$ cat src/rtl/config_flit_engine.sv
// Configuration flit front end: credit-managed input FIFO, command decode, config bus and read-back replies.
// Optional build macro CFG_PARITY_EN: flit bit FW-1 carries even parity over the used fields (adds err_parity).
module config_flit_engine #(
    parameter int             FW       = 59,
    parameter int             FTW      = 3,
    parameter logic [FTW-1:0] CFG_TYPE = 3'b100,
    parameter int             CAW      = 15,
    parameter int             CDW      = 21,
    parameter int             XW       = 4,
    parameter int             YW       = 4,
    parameter int             FDW      = 2,
    parameter int             BCW      = 8,
    parameter int             RD_LAT   = 1
) (
    input  logic                 clk,
    input  logic                 rst,
    input  logic                 spk_in_config_we,
    input  logic [FW-1:0]        spk_in_config_wdata,
    output logic                 config_spk_in_credit,
    input  logic                 hold,
    output logic                 cfg_we,
    output logic [CAW-1:0]       cfg_waddr,
    output logic [CDW-1:0]       cfg_wdata,
    output logic                 cfg_re,
    output logic [CAW-1:0]       cfg_raddr,
    input  logic [CDW-1:0]       cfg_rdata,
    input  logic                 spk_out_config_full,
    output logic                 cfg_reply_we,
    output logic [XW+YW+CDW-1:0] cfg_reply_wdata,
    output logic                 busy,
    output logic                 err_overflow,
`ifdef CFG_PARITY_EN
    output logic                 err_parity,
`endif
    output logic                 err_proto
);

    localparam int UW    = FTW + 2 + CAW + CDW + XW + YW;
    localparam int X_LSB = YW;
    localparam int D_LSB = YW + XW;
    localparam int A_LSB = D_LSB + CDW;
    localparam int O_LSB = A_LSB + CAW;
    localparam int T_LSB = O_LSB + 2;
    localparam int DEPTH = 1 << FDW;

    localparam logic [FDW:0]   CNT_FULL = (FDW+1)'(DEPTH);
    localparam logic [FDW:0]   CNT_ONE  = (FDW+1)'(1);
    localparam logic [FDW-1:0] PTR_ONE  = FDW'(1);
    localparam logic [CAW-1:0] ADDR_ONE = CAW'(1);
    localparam logic [BCW-1:0] BCNT_ONE = BCW'(1);
    localparam logic [2:0]     LAT_END  = 3'(RD_LAT);

    localparam logic [1:0] OP_WR    = 2'b00;
    localparam logic [1:0] OP_RD    = 2'b01;
    localparam logic [1:0] OP_BURST = 2'b10;

    localparam logic [2:0] S_IDLE    = 3'd0;
    localparam logic [2:0] S_WR      = 3'd1;
    localparam logic [2:0] S_RD_REQ  = 3'd2;
    localparam logic [2:0] S_RD_WAIT = 3'd3;
    localparam logic [2:0] S_REPLY   = 3'd4;
    localparam logic [2:0] S_BURST   = 3'd5;

    function automatic logic f_parity_ok(input logic [FW-1:0] flit);
        return ~(^{flit[FW-1], flit[UW-1:0]});
    endfunction

    logic [FW-1:0]         r_mem [DEPTH];
    logic [FDW-1:0]        r_wptr;
    logic [FDW-1:0]        r_rptr;
    logic [FDW:0]          r_count;
    logic                  r_err_overflow;

    logic [2:0]            r_state;
    logic                  r_hold;
    logic                  r_we;
    logic [CAW-1:0]        r_waddr;
    logic [CDW-1:0]        r_wdata;
    logic                  r_re;
    logic [CAW-1:0]        r_raddr;
    logic [XW-1:0]         r_x;
    logic [YW-1:0]         r_y;
    logic [2:0]            r_lat;
    logic [CDW-1:0]        r_rdata;
    logic                  r_reply_we;
    logic [XW+YW+CDW-1:0]  r_reply_wdata;
    logic [CAW-1:0]        r_base;
    logic [BCW-1:0]        r_rem;
    logic                  r_err_proto;
    logic                  r_err_parity;

    logic                  w_full;
    logic                  w_empty;
    logic                  w_push;
    logic                  w_pop;
    logic [FW-1:0]         w_head;
    logic [FTW-1:0]        w_type;
    logic [1:0]            w_op;
    logic [CAW-1:0]        w_addr;
    logic [CDW-1:0]        w_data;
    logic [XW-1:0]         w_x;
    logic [YW-1:0]         w_y;
    logic                  w_is_cfg;
    logic                  w_par_ok;
    logic                  w_unused_hi;

    assign w_full   = (r_count == CNT_FULL);
    assign w_empty  = (r_count == '0);
    assign w_push   = spk_in_config_we & ~w_full;
    assign w_head   = r_mem[r_rptr];
    assign w_type   = w_head[T_LSB +: FTW];
    assign w_op     = w_head[O_LSB +: 2];
    assign w_addr   = w_head[A_LSB +: CAW];
    assign w_data   = w_head[D_LSB +: CDW];
    assign w_x      = w_head[X_LSB +: XW];
    assign w_y      = w_head[0 +: YW];
    assign w_is_cfg = (w_type == CFG_TYPE);
    assign w_unused_hi = ^w_head[FW-1:UW];

`ifdef CFG_PARITY_EN
    assign w_par_ok   = f_parity_ok(w_head);
    assign err_parity = r_err_parity;
`else
    assign w_par_ok   = 1'b1;
`endif

    // Head consumption: bus commands wait out hold, everything else is discarded immediately.
    always_comb begin
        w_pop = 1'b0;
        case (r_state)
            S_IDLE: begin
                if (w_empty) begin
                    w_pop = 1'b0;
                end else if (!w_par_ok || !w_is_cfg) begin
                    w_pop = 1'b1;
                end else if ((w_op == OP_WR) || (w_op == OP_RD)) begin
                    w_pop = ~r_hold;
                end else begin
                    w_pop = 1'b1;
                end
            end
            S_BURST: w_pop = ~w_empty & ~r_hold;
            default: w_pop = 1'b0;
        endcase
    end

    // Input FIFO storage, pointers, occupancy and overflow flag.
    always_ff @(posedge clk or posedge rst) begin
        if (rst) begin
            for (int i = 0; i < DEPTH; i++) begin
                r_mem[i] <= '0;
            end
            r_wptr         <= '0;
            r_rptr         <= '0;
            r_count        <= '0;
            r_err_overflow <= 1'b0;
        end else begin
            if (w_push) begin
                r_mem[r_wptr] <= spk_in_config_wdata;
                r_wptr        <= r_wptr + PTR_ONE;
            end
            if (w_pop) begin
                r_rptr <= r_rptr + PTR_ONE;
            end
            case ({w_push, w_pop})
                2'b10:   r_count <= r_count + CNT_ONE;
                2'b01:   r_count <= r_count - CNT_ONE;
                default: r_count <= r_count;
            endcase
            if (spk_in_config_we && w_full) begin
                r_err_overflow <= 1'b1;
            end
        end
    end

    // Command FSM with registered bus strobes, reply path and sticky error flags.
    always_ff @(posedge clk or posedge rst) begin
        if (rst) begin
            r_state       <= S_IDLE;
            r_hold        <= 1'b0;
            r_we          <= 1'b0;
            r_waddr       <= '0;
            r_wdata       <= '0;
            r_re          <= 1'b0;
            r_raddr       <= '0;
            r_x           <= '0;
            r_y           <= '0;
            r_lat         <= 3'd0;
            r_rdata       <= '0;
            r_reply_we    <= 1'b0;
            r_reply_wdata <= '0;
            r_base        <= '0;
            r_rem         <= '0;
            r_err_proto   <= 1'b0;
            r_err_parity  <= 1'b0;
        end else begin
            r_hold     <= hold;
            r_we       <= 1'b0;
            r_re       <= 1'b0;
            r_reply_we <= 1'b0;
            case (r_state)
                S_IDLE: begin
                    if (w_pop && !w_par_ok) begin
                        r_err_parity <= 1'b1;
                    end else if (w_pop && w_is_cfg) begin
                        case (w_op)
                            OP_WR: begin
                                r_we    <= 1'b1;
                                r_waddr <= w_addr;
                                r_wdata <= w_data;
                                r_state <= S_WR;
                            end
                            OP_RD: begin
                                r_re    <= 1'b1;
                                r_raddr <= w_addr;
                                r_x     <= w_x;
                                r_y     <= w_y;
                                r_state <= S_RD_REQ;
                            end
                            OP_BURST: begin
                                r_base <= w_addr;
                                r_rem  <= w_data[BCW-1:0];
                                if (w_data[BCW-1:0] != '0) begin
                                    r_state <= S_BURST;
                                end
                            end
                            default: r_err_proto <= 1'b1;
                        endcase
                    end
                end
                S_WR: r_state <= S_IDLE;
                S_RD_REQ: begin
                    r_lat   <= 3'd1;
                    r_state <= S_RD_WAIT;
                end
                S_RD_WAIT: begin
                    if (r_lat == LAT_END) begin
                        r_rdata <= cfg_rdata;
                        r_state <= S_REPLY;
                    end else begin
                        r_lat <= r_lat + 3'd1;
                    end
                end
                S_REPLY: begin
                    if (!spk_out_config_full) begin
                        r_reply_we    <= 1'b1;
                        r_reply_wdata <= {r_x, r_y, r_rdata};
                        r_state       <= S_IDLE;
                    end
                end
                S_BURST: begin
                    if (w_pop && !w_par_ok) begin
                        r_err_parity <= 1'b1;
                        r_state      <= S_IDLE;
                    end else if (w_pop) begin
                        r_we    <= 1'b1;
                        r_waddr <= r_base;
                        r_wdata <= w_head[CDW-1:0];
                        r_base  <= r_base + ADDR_ONE;
                        r_rem   <= r_rem - BCNT_ONE;
                        if (r_rem == BCNT_ONE) begin
                            r_state <= S_IDLE;
                        end
                    end
                end
                default: r_state <= S_IDLE;
            endcase
        end
    end

    assign config_spk_in_credit = w_pop;
    assign cfg_we          = r_we;
    assign cfg_waddr       = r_waddr;
    assign cfg_wdata       = r_wdata;
    assign cfg_re          = r_re;
    assign cfg_raddr       = r_raddr;
    assign cfg_reply_we    = r_reply_we;
    assign cfg_reply_wdata = r_reply_wdata;
    assign busy            = (r_state != S_IDLE) | ~w_empty;
    assign err_overflow    = r_err_overflow;
    assign err_proto       = r_err_proto;

endmodule

$ cat config.mk
export PLATFORM = ihp-sg13g2
export DESIGN_NAME = config_flit_engine
export DESIGN_NICKNAME = d
export VERILOG_FILES = /design/src/rtl/config_flit_engine.sv
export SDC_FILE = /design/constraint.sdc
export NUM_CORES = 1
export LEC_CHECK = 0
export BUFFER_PORTS_ARGS = -buffer_cell sg13g2_buf_4
export CAP_MARGIN = 20
export CORE_MARGIN = 20
export CORE_UTILIZATION = 50
export CTS_BUF_LIST = sg13g2_buf_8
export DETAILED_ROUTE_END_ITERATION = 6
export PLACE_DENSITY = 0.72
export SLEW_MARGIN = 20
export SYNTH_ARGS = -nofsm -noshare
export SYNTH_HDL_FRONTEND = slang
export SYNTH_SLANG_ARGS = --single-unit
$ cat constraint.sdc
create_clock -name clk -period 10.2 [get_ports clk]
set_input_delay 1.53 -clock clk [delete_from_list [all_inputs] [get_ports clk]]
set_output_delay 1.53 -clock clk [all_outputs]
set_load 0.02 [all_outputs]
==> results.sh, run 1 <==
export IMPL_hold_viol=0
export IMPL_postSynthCellCount=1147
export IMPL_globalplace_congestion=0.495
export IMPL_hold_class="reg -> reg"
export IMPL_clock_latency_ps=290
export IMPL_power_leakage_nw=1730
export IMPL_antenna_found_initial=0
export IMPL_status="finished, final reports clean"
export IMPL_crit_end="config_spk_in_credit"
export IMPL_max_cap_violations=0
export IMPL_cp_start_kind="flip-flop"
export IMPL_powerDensity_nw_per_um2=171
export IMPL_dr_pass1_iters=4
export IMPL_crit_type="reg -> out"
export IMPL_post_cts_resized=0
export IMPL_timing_rr_start="r_rptr[1]"
export IMPL_yosysWarningCount=1
export IMPL_path_clk_slew_ps=30
export IMPL_grt_pass1_wl_um=76700
export IMPL_netlist_area_leader_share=0.590
export IMPL_via_per_inst=6.79
export IMPL_areaGrowthSynthToFinish_pct=12.8
export IMPL_worstRegToRegCells=8
export IMPL_remaining_drc_errors=0
export IMPL_vdd_ir_drop_max_mv=2.05
export IMPL_cp_startpoint="r_rptr[1]"
export IMPL_p_int_mw=4.18
export IMPL_cp_max_fo=7
export IMPL_synth_nets=1232
export IMPL_start_util=0.513
export IMPL_p_sw_mw=1.37
export IMPL_swShare=0.246
export IMPL_drv_fanout=0
export IMPL_grt_overflow_total=0
export IMPL_final_cell_mix="dfrbpq_1 (347), mux2_1 (324), buf_4 (161)"
export IMPL_p_seq_frac=0.545
export IMPL_cts_made_buffers=53
export IMPL_synthFlopType="dfrbpq_1"
export IMPL_synth_area_leaders="dfrbpq_1 (59%), mux2_1 (20%), mux4_1 (6.1%)"
export IMPL_die_w_um=280
export IMPL_cts_setup_buffers=0
export IMPL_setup_slack_ps=7120
export IMPL_final_nets=1500
export IMPL_required_ps=8670
export IMPL_combPwrFrac=0.321
export IMPL_wl_per_cell_um=35.3
export IMPL_syn_avg_cell_area_um2=25.1
export IMPL_layout_commonest_cell="dfrbpq_1"
export IMPL_max_freq_mhz=324
export IMPL_ys_types=33
export IMPL_synth_top_area_cell="dfrbpq_1"
export IMPL_grt_use_total=0.0832
export IMPL_htree_levels=3
export IMPL_port_buffers=161
export IMPL_antennaDiodeCount=0
export IMPL_fin_crit_ps=3080
export IMPL_ys_ff_latch=347
export IMPL_critPathCaptureType="primary output"
export IMPL_ff2ff_setup_slack_ps=7750
export IMPL_dr_first_iter_drc_count=461
export IMPL_clockPowerShare=0.134
export IMPL_die_h_um=280
export IMPL_finClkSkew_ps=11.7
export IMPL_rsz0062_at_grt="no"
export IMPL_drt_total_wl_um=50100
export IMPL_first_global_vias=10600
export IMPL_setup_viol=0
export IMPL_hold_buffers=0
export IMPL_ant_nets=0
export IMPL_synth_area_um2=28800
export IMPL_min_period_over_period=0.302
export IMPL_worst_pin_slew_ps=498
export IMPL_num_vias=9626
export IMPL_grt_max_degree=9
export IMPL_cp_arrival_ps=1550
export IMPL_taps=0
export IMPL_cts_tree="done"
export IMPL_clock_tree_root_cell="buf_8"
export IMPL_dp_hpwl_um=38200
export IMPL_pre_cts_ws_ps=6790
export IMPL_drv_slew=0
export IMPL_slew_headroom=0.801
export IMPL_drive_above_1_share=0.161
export IMPL_die_area_um2=78400
export IMPL_core_region_area_um2=56100
export IMPL_yosysSeqAreaShare=0.590
export IMPL_worstReg2RegEnd="r_state[2]"
export IMPL_rows=62
export IMPL_clock_path_buffers=3
export IMPL_min_from="err_overflow"
export IMPL_cts_sinks=347
export IMPL_tns_ps=0
export IMPL_ioPinCount=172
## registers in the layout (all words and copies together) (netlist names)
| register | flops |
|---|---|
| r_mem | 196 |
| r_hold | 1 |
| cfg_waddr | 15 |
| r_lat | 3 |
| r_state | 3 |
| r_wptr | 2 |
| r_rdata | 21 |
| cfg_reply_wdata | 29 |
| r_count | 3 |
| cfg_raddr | 15 |
| cfg_we | 1 |
| cfg_wdata | 21 |
| r_y | 4 |
| err_overflow | 1 |
| r_x | 4 |
| cfg_re | 1 |
| cfg_reply_we | 1 |
| err_proto | 1 |
| r_base | 15 |
| r_rptr | 2 |
| r_rem | 8 |
## cell usage after synthesis, types with 2 or more instances
library cell    n
dfrbpq_1      347
mux2_1        324
o21ai_1        64
mux4_1         46
nand2_1        45
buf_2          37
nor2_1         35
inv_1          34
buf_1          33
a21oi_1        22
nand3_1        21
a22oi_1        20
nand2b_1       15
buf_8          11
buf_4          10
nand4_1        10
nor3_1          9
a21o_1          7
a221oi_1        6
and2_1          6
nand3b_1        6
nor4_2          6
or2_1           6
nor4_1          5
or4_1           4
xnor2_1         4
and3_1          3
a21oi_2         2
and4_1          2
buf_16          2
nor2b_1         2
xor2_1          2
## through the flow
stage | power, mW | hold slack, ps | std cells | area [µm²] | utilization
4_1_cts | 5.58 | 288 | 1418 | 32500 | 0.578
3_5_place_dp | 4.84 | 278 | 1360 | 31100 | 0.554
3_3_place_gp | 4.81 | 278 | 1360 | 31100 | 0.554
2_1_floorplan | 4.35 | 263 | 1147 | 28800 | -
5_1_grt | 5.81 | 304 | 1418 | 32500 | 0.578
6_report | 5.54 | 286 | 1418 | 32500 | 0.578
## power groups by stage
stage | Sequential, mW | Clock, mW | Combinational, mW
3_5_place_dp | 3.05 | 0 | 1.79
2_1_floorplan | 3.07 | 0 | 1.28
3_3_place_gp | 3.04 | 0 | 1.77
6_report | 3.02 | 0.742 | 1.78
4_1_cts | 3.03 | 0.751 | 1.80
5_1_grt | 3.08 | 0.797 | 1.94
## critical path: stages (launching register included)
cell and delay [ps]:
dfrbpq_1 320, mux4_1 390, nor2_2 100, or4_1 130, nand2_1 180, buf_4 140
## per-layer routing
layer / routed length, µm / part of all wire / global-route usage
Metal3: 23600 / 0.47 / 0.142
Metal2: 25800 / 0.52 / 0.195
Metal5: 0 / 0 / 0
Metal4: 675 / 0.013 / 0.000824
## area by class of cell
cell class	count	area, µm²
clock inverter	1	10.9
fill	2701	23700
inverter	34	185
timing repair buffer	306	3390
sequential	347	17000
clock buffer	57	1340
multi-input combinational	673	10500
## how the worst min path moves through the flow
stage               cells after the start  slack [ps]      endpoint
floorplan                               2         260    r_base[14]
global placement                        2         280    r_base[14]
detailed placement                      2         280    r_base[14]
CTS                                     2         290    r_base[14]
global route                            1         300  err_overflow
finish                                  1         290  err_overflow
## cell families after synthesis
group,count (synthesis),synth area share
muxes,370,0.265
and+or+nand+nor,176,0.0563
DFF,347,0.590
xor gates and xnor gates,6,0.00302
buffers and inverters,127,0.0436
AOI/OAI and AO/OA,121,0.0417
(Power assumes the default switching activity.)
==> run 2, diff against run 1 <==
--- a/config.mk
+++ b/config.mk
@@ -5,13 +5,14 @@
 export SDC_FILE = /design/constraint.sdc
 export NUM_CORES = 1
 export LEC_CHECK = 0
+export ABC_AREA = 1
 export BUFFER_PORTS_ARGS = -buffer_cell sg13g2_buf_4
 export CAP_MARGIN = 20
 export CORE_MARGIN = 20
 export CORE_UTILIZATION = 50
 export CTS_BUF_LIST = sg13g2_buf_8
 export DETAILED_ROUTE_END_ITERATION = 6
-export PLACE_DENSITY = 0.72
+export PLACE_DENSITY = 0.75
 export SLEW_MARGIN = 20
 export SYNTH_ARGS = -nofsm -noshare
 export SYNTH_HDL_FRONTEND = slang
==> constraint.sdc (replaced) <==
create_clock -name clk -period 2.67 [get_ports clk]
set_input_delay 0.4005 -clock clk [delete_from_list [all_inputs] [get_ports clk]]
set_output_delay 0.4005 -clock clk [all_outputs]
set_load 0.02 [all_outputs]
==> results.sh, run 2 <==
export IMPL_status="finished, final reports clean"
export IMPL_ys_ff_latch=347
export IMPL_htree_levels=3
export IMPL_die_h_um=278
export IMPL_wl_metal2_um=28600
export IMPL_p_int_mw=14.4
export IMPL_drive_above_1_share=0.129
export IMPL_start_util=0.510
export IMPL_power_leakage_nw=1650
export IMPL_drv_slew=0
export IMPL_layout_commonest_cell="dfrbpq_1"
export IMPL_path_clk_slew_ps=30
export IMPL_critPathCaptureType="primary output"
export IMPL_wl_metal3_um=25200
export IMPL_synth_top_area_cell="dfrbpq_1"
export IMPL_yosysSeqAreaShare=0.598
export IMPL_swShare=0.286
export IMPL_syn_avg_cell_area_um2=17.1
export IMPL_required_ps=2270
export IMPL_cts_tree="done"
export IMPL_p_sw_mw=5.78
export IMPL_taps=0
export IMPL_worst_pin_slew_ps=461
export IMPL_first_global_vias=12900
export IMPL_antenna_found_initial=0
export IMPL_port_buffers=161
export IMPL_grt_use_total=0.0930
export IMPL_setup_viol=0
export IMPL_die_w_um=278
export IMPL_synth_most_common_cell="dfrbpq_1"
export IMPL_clock_tree_root_cell="buf_8"
export IMPL_p_seq_frac=0.555
export IMPL_yosysWarningCount=1
export IMPL_combPwrFrac=0.305
export IMPL_largest_register="r_mem"
export IMPL_crit_type="reg -> out"
export IMPL_areaGrowthSynthToFinish_pct=14.6
export IMPL_rsz0062_at_grt="no"
export IMPL_min_period_over_period=0.855
export IMPL_core_region_area_um2=55800
export IMPL_synth_nets=1746
export IMPL_dr_first_iter_drc_count=599
export IMPL_ys_types=32
export IMPL_netlist_area_leader_share=0.598
export IMPL_max_freq_mhz=438
export IMPL_vdd_ir_drop_max_mv=12.3
export IMPL_hold_buffers=0
export IMPL_cp_max_fo=8
export IMPL_grt_pass1_wl_um=86100
export IMPL_hold_viol=0
export IMPL_netlist_top_cells_count="dfrbpq_1 (347), nand2_1 (284), o21ai_1 (260)"
export IMPL_ioPinCount=172
export IMPL_grt_max_degree=9
export IMPL_pre_cts_ws_ps=513
export IMPL_cts_setup_buffers=0
export IMPL_final_cell_mix="dfrbpq_1 (347), nand2_1 (284), o21ai_1 (260)"
export IMPL_cp_arrival_ps=1880
export IMPL_wl_per_cell_um=28.1
export IMPL_drv_fanout=0
export IMPL_die_area_um2=77500
export IMPL_cts_sinks=347
export IMPL_grt_overflow_total=0
export IMPL_powerDensity_nw_per_um2=619
export IMPL_hold_class="in -> reg"
export IMPL_n_fill_cell=2913
export IMPL_via_per_inst=6.32
export IMPL_clock_path_buffers=3
export IMPL_fin_crit_ps=2280
export IMPL_ant_nets=0
export IMPL_max_cap_violations=0
export IMPL_dr_pass1_iters=4
export IMPL_finalPower_mw=20.2
export IMPL_clock_latency_ps=300
export IMPL_dr_wl_metal4_um=1620
export IMPL_synth_area_leaders="dfrbpq_1 (60%), o21ai_1 (8.3%), nand2_1 (7.2%)"
export IMPL_num_vias=12500
export IMPL_finClkSkew_ps=13.2
export IMPL_remaining_drc_errors=0
export IMPL_clockPowerShare=0.141
export IMPL_drt_total_wl_um=55400
export IMPL_slew_headroom=0.816
export IMPL_cts_made_buffers=53
export IMPL_globalplace_congestion=0.487
export IMPL_setup_slack_ps=388
export IMPL_post_cts_resized=0
export IMPL_dp_hpwl_um=43000
export IMPL_final_nets=2055
export IMPL_antennaDiodeCount=0
export IMPL_postSynthCellCount=1661
export IMPL_synth_area_um2=28400
export IMPL_rows=62
export IMPL_synthFlopType="dfrbpq_1"
export IMPL_cp_start_kind="flip-flop"
export IMPL_tns_ps=0
export IMPL_largest_reg_flops=196
run 2: final timing paths:
check	from	end	slack, ps	cells after the start
worst max-delay path	r_rptr[1]	config_spk_in_credit	390	11
worst min-delay path	hold	r_hold	190	1
worst max register to register	r_rptr[0]	r_state[2]	490	12
worst min register to register	err_proto	err_proto	280	1
max in group asynchronous	rst	r_mem[214]	1480	6
min in group asynchronous	rst	r_mem[200]	480	3
run 2: layer usage:
layer	vias to the layer above	GRT usage	share of wire
Metal3	285	0.151	0.45
Metal1	6361	-	-
Metal4	5	0.000779	0.029
Metal5	-	0	0.00070
Metal2	5817	0.228	0.52
run 2: area by class of cell:
class | count | area [µm²] | share of cell area
flip-flops and latches | 347 | 17000 | 0.521
multi-input cells | 1028 | 9400 | 0.288
repair buffers | 355 | 3800 | 0.116
clock buffers | 57 | 1340 | 0.0412
inverters | 185 | 1050 | 0.0322
clock inverters | 1 | 10.9 | 0.000334
run 2: cells by family after synthesis:
family,share of synthesized area
AO/OA/AOI/OAI,0.128
AND/OR/NAND/NOR,0.161
buffers and inverters,0.0717
multiplexers,0.0376
XOR/XNOR,0.00357
flip-flops,0.598
run 2: worst max-delay path, stage by stage (launching register included):
cell and delay, ps:
dfrbpq_1 220, buf_1 230, inv_4 60, nor2_2 170
a22oi_1 140, nand3_1 110, nand2_2 60, nand2b_1 130
nand2_1 70, buf_1 220, inv_1 80, buf_4 100
run 2: power by group through the flow:
stage | clock, mW | sequential, mW | combinational (mW)
final | 2.84 | 11.2 | 6.14
after global routing | 3.04 | 11.4 | 6.85
after CTS | 2.85 | 11.2 | 6.17
after detailed placement | 0 | 11.2 | 6.13
after global placement | 0 | 11.2 | 5.96
after floorplan | 0 | 11.3 | 3.81
run 2: metrics by stage:
stage                util  cell area (µm²)  cells  hold slack (ps)
global route        0.584            32600   1973              147
finish              0.584            32600   1973              193
global placement    0.560            31200   1915              276
detailed placement  0.560            31200   1915              278
CTS                 0.584            32600   1973              165
floorplan               -            28400   1661              266
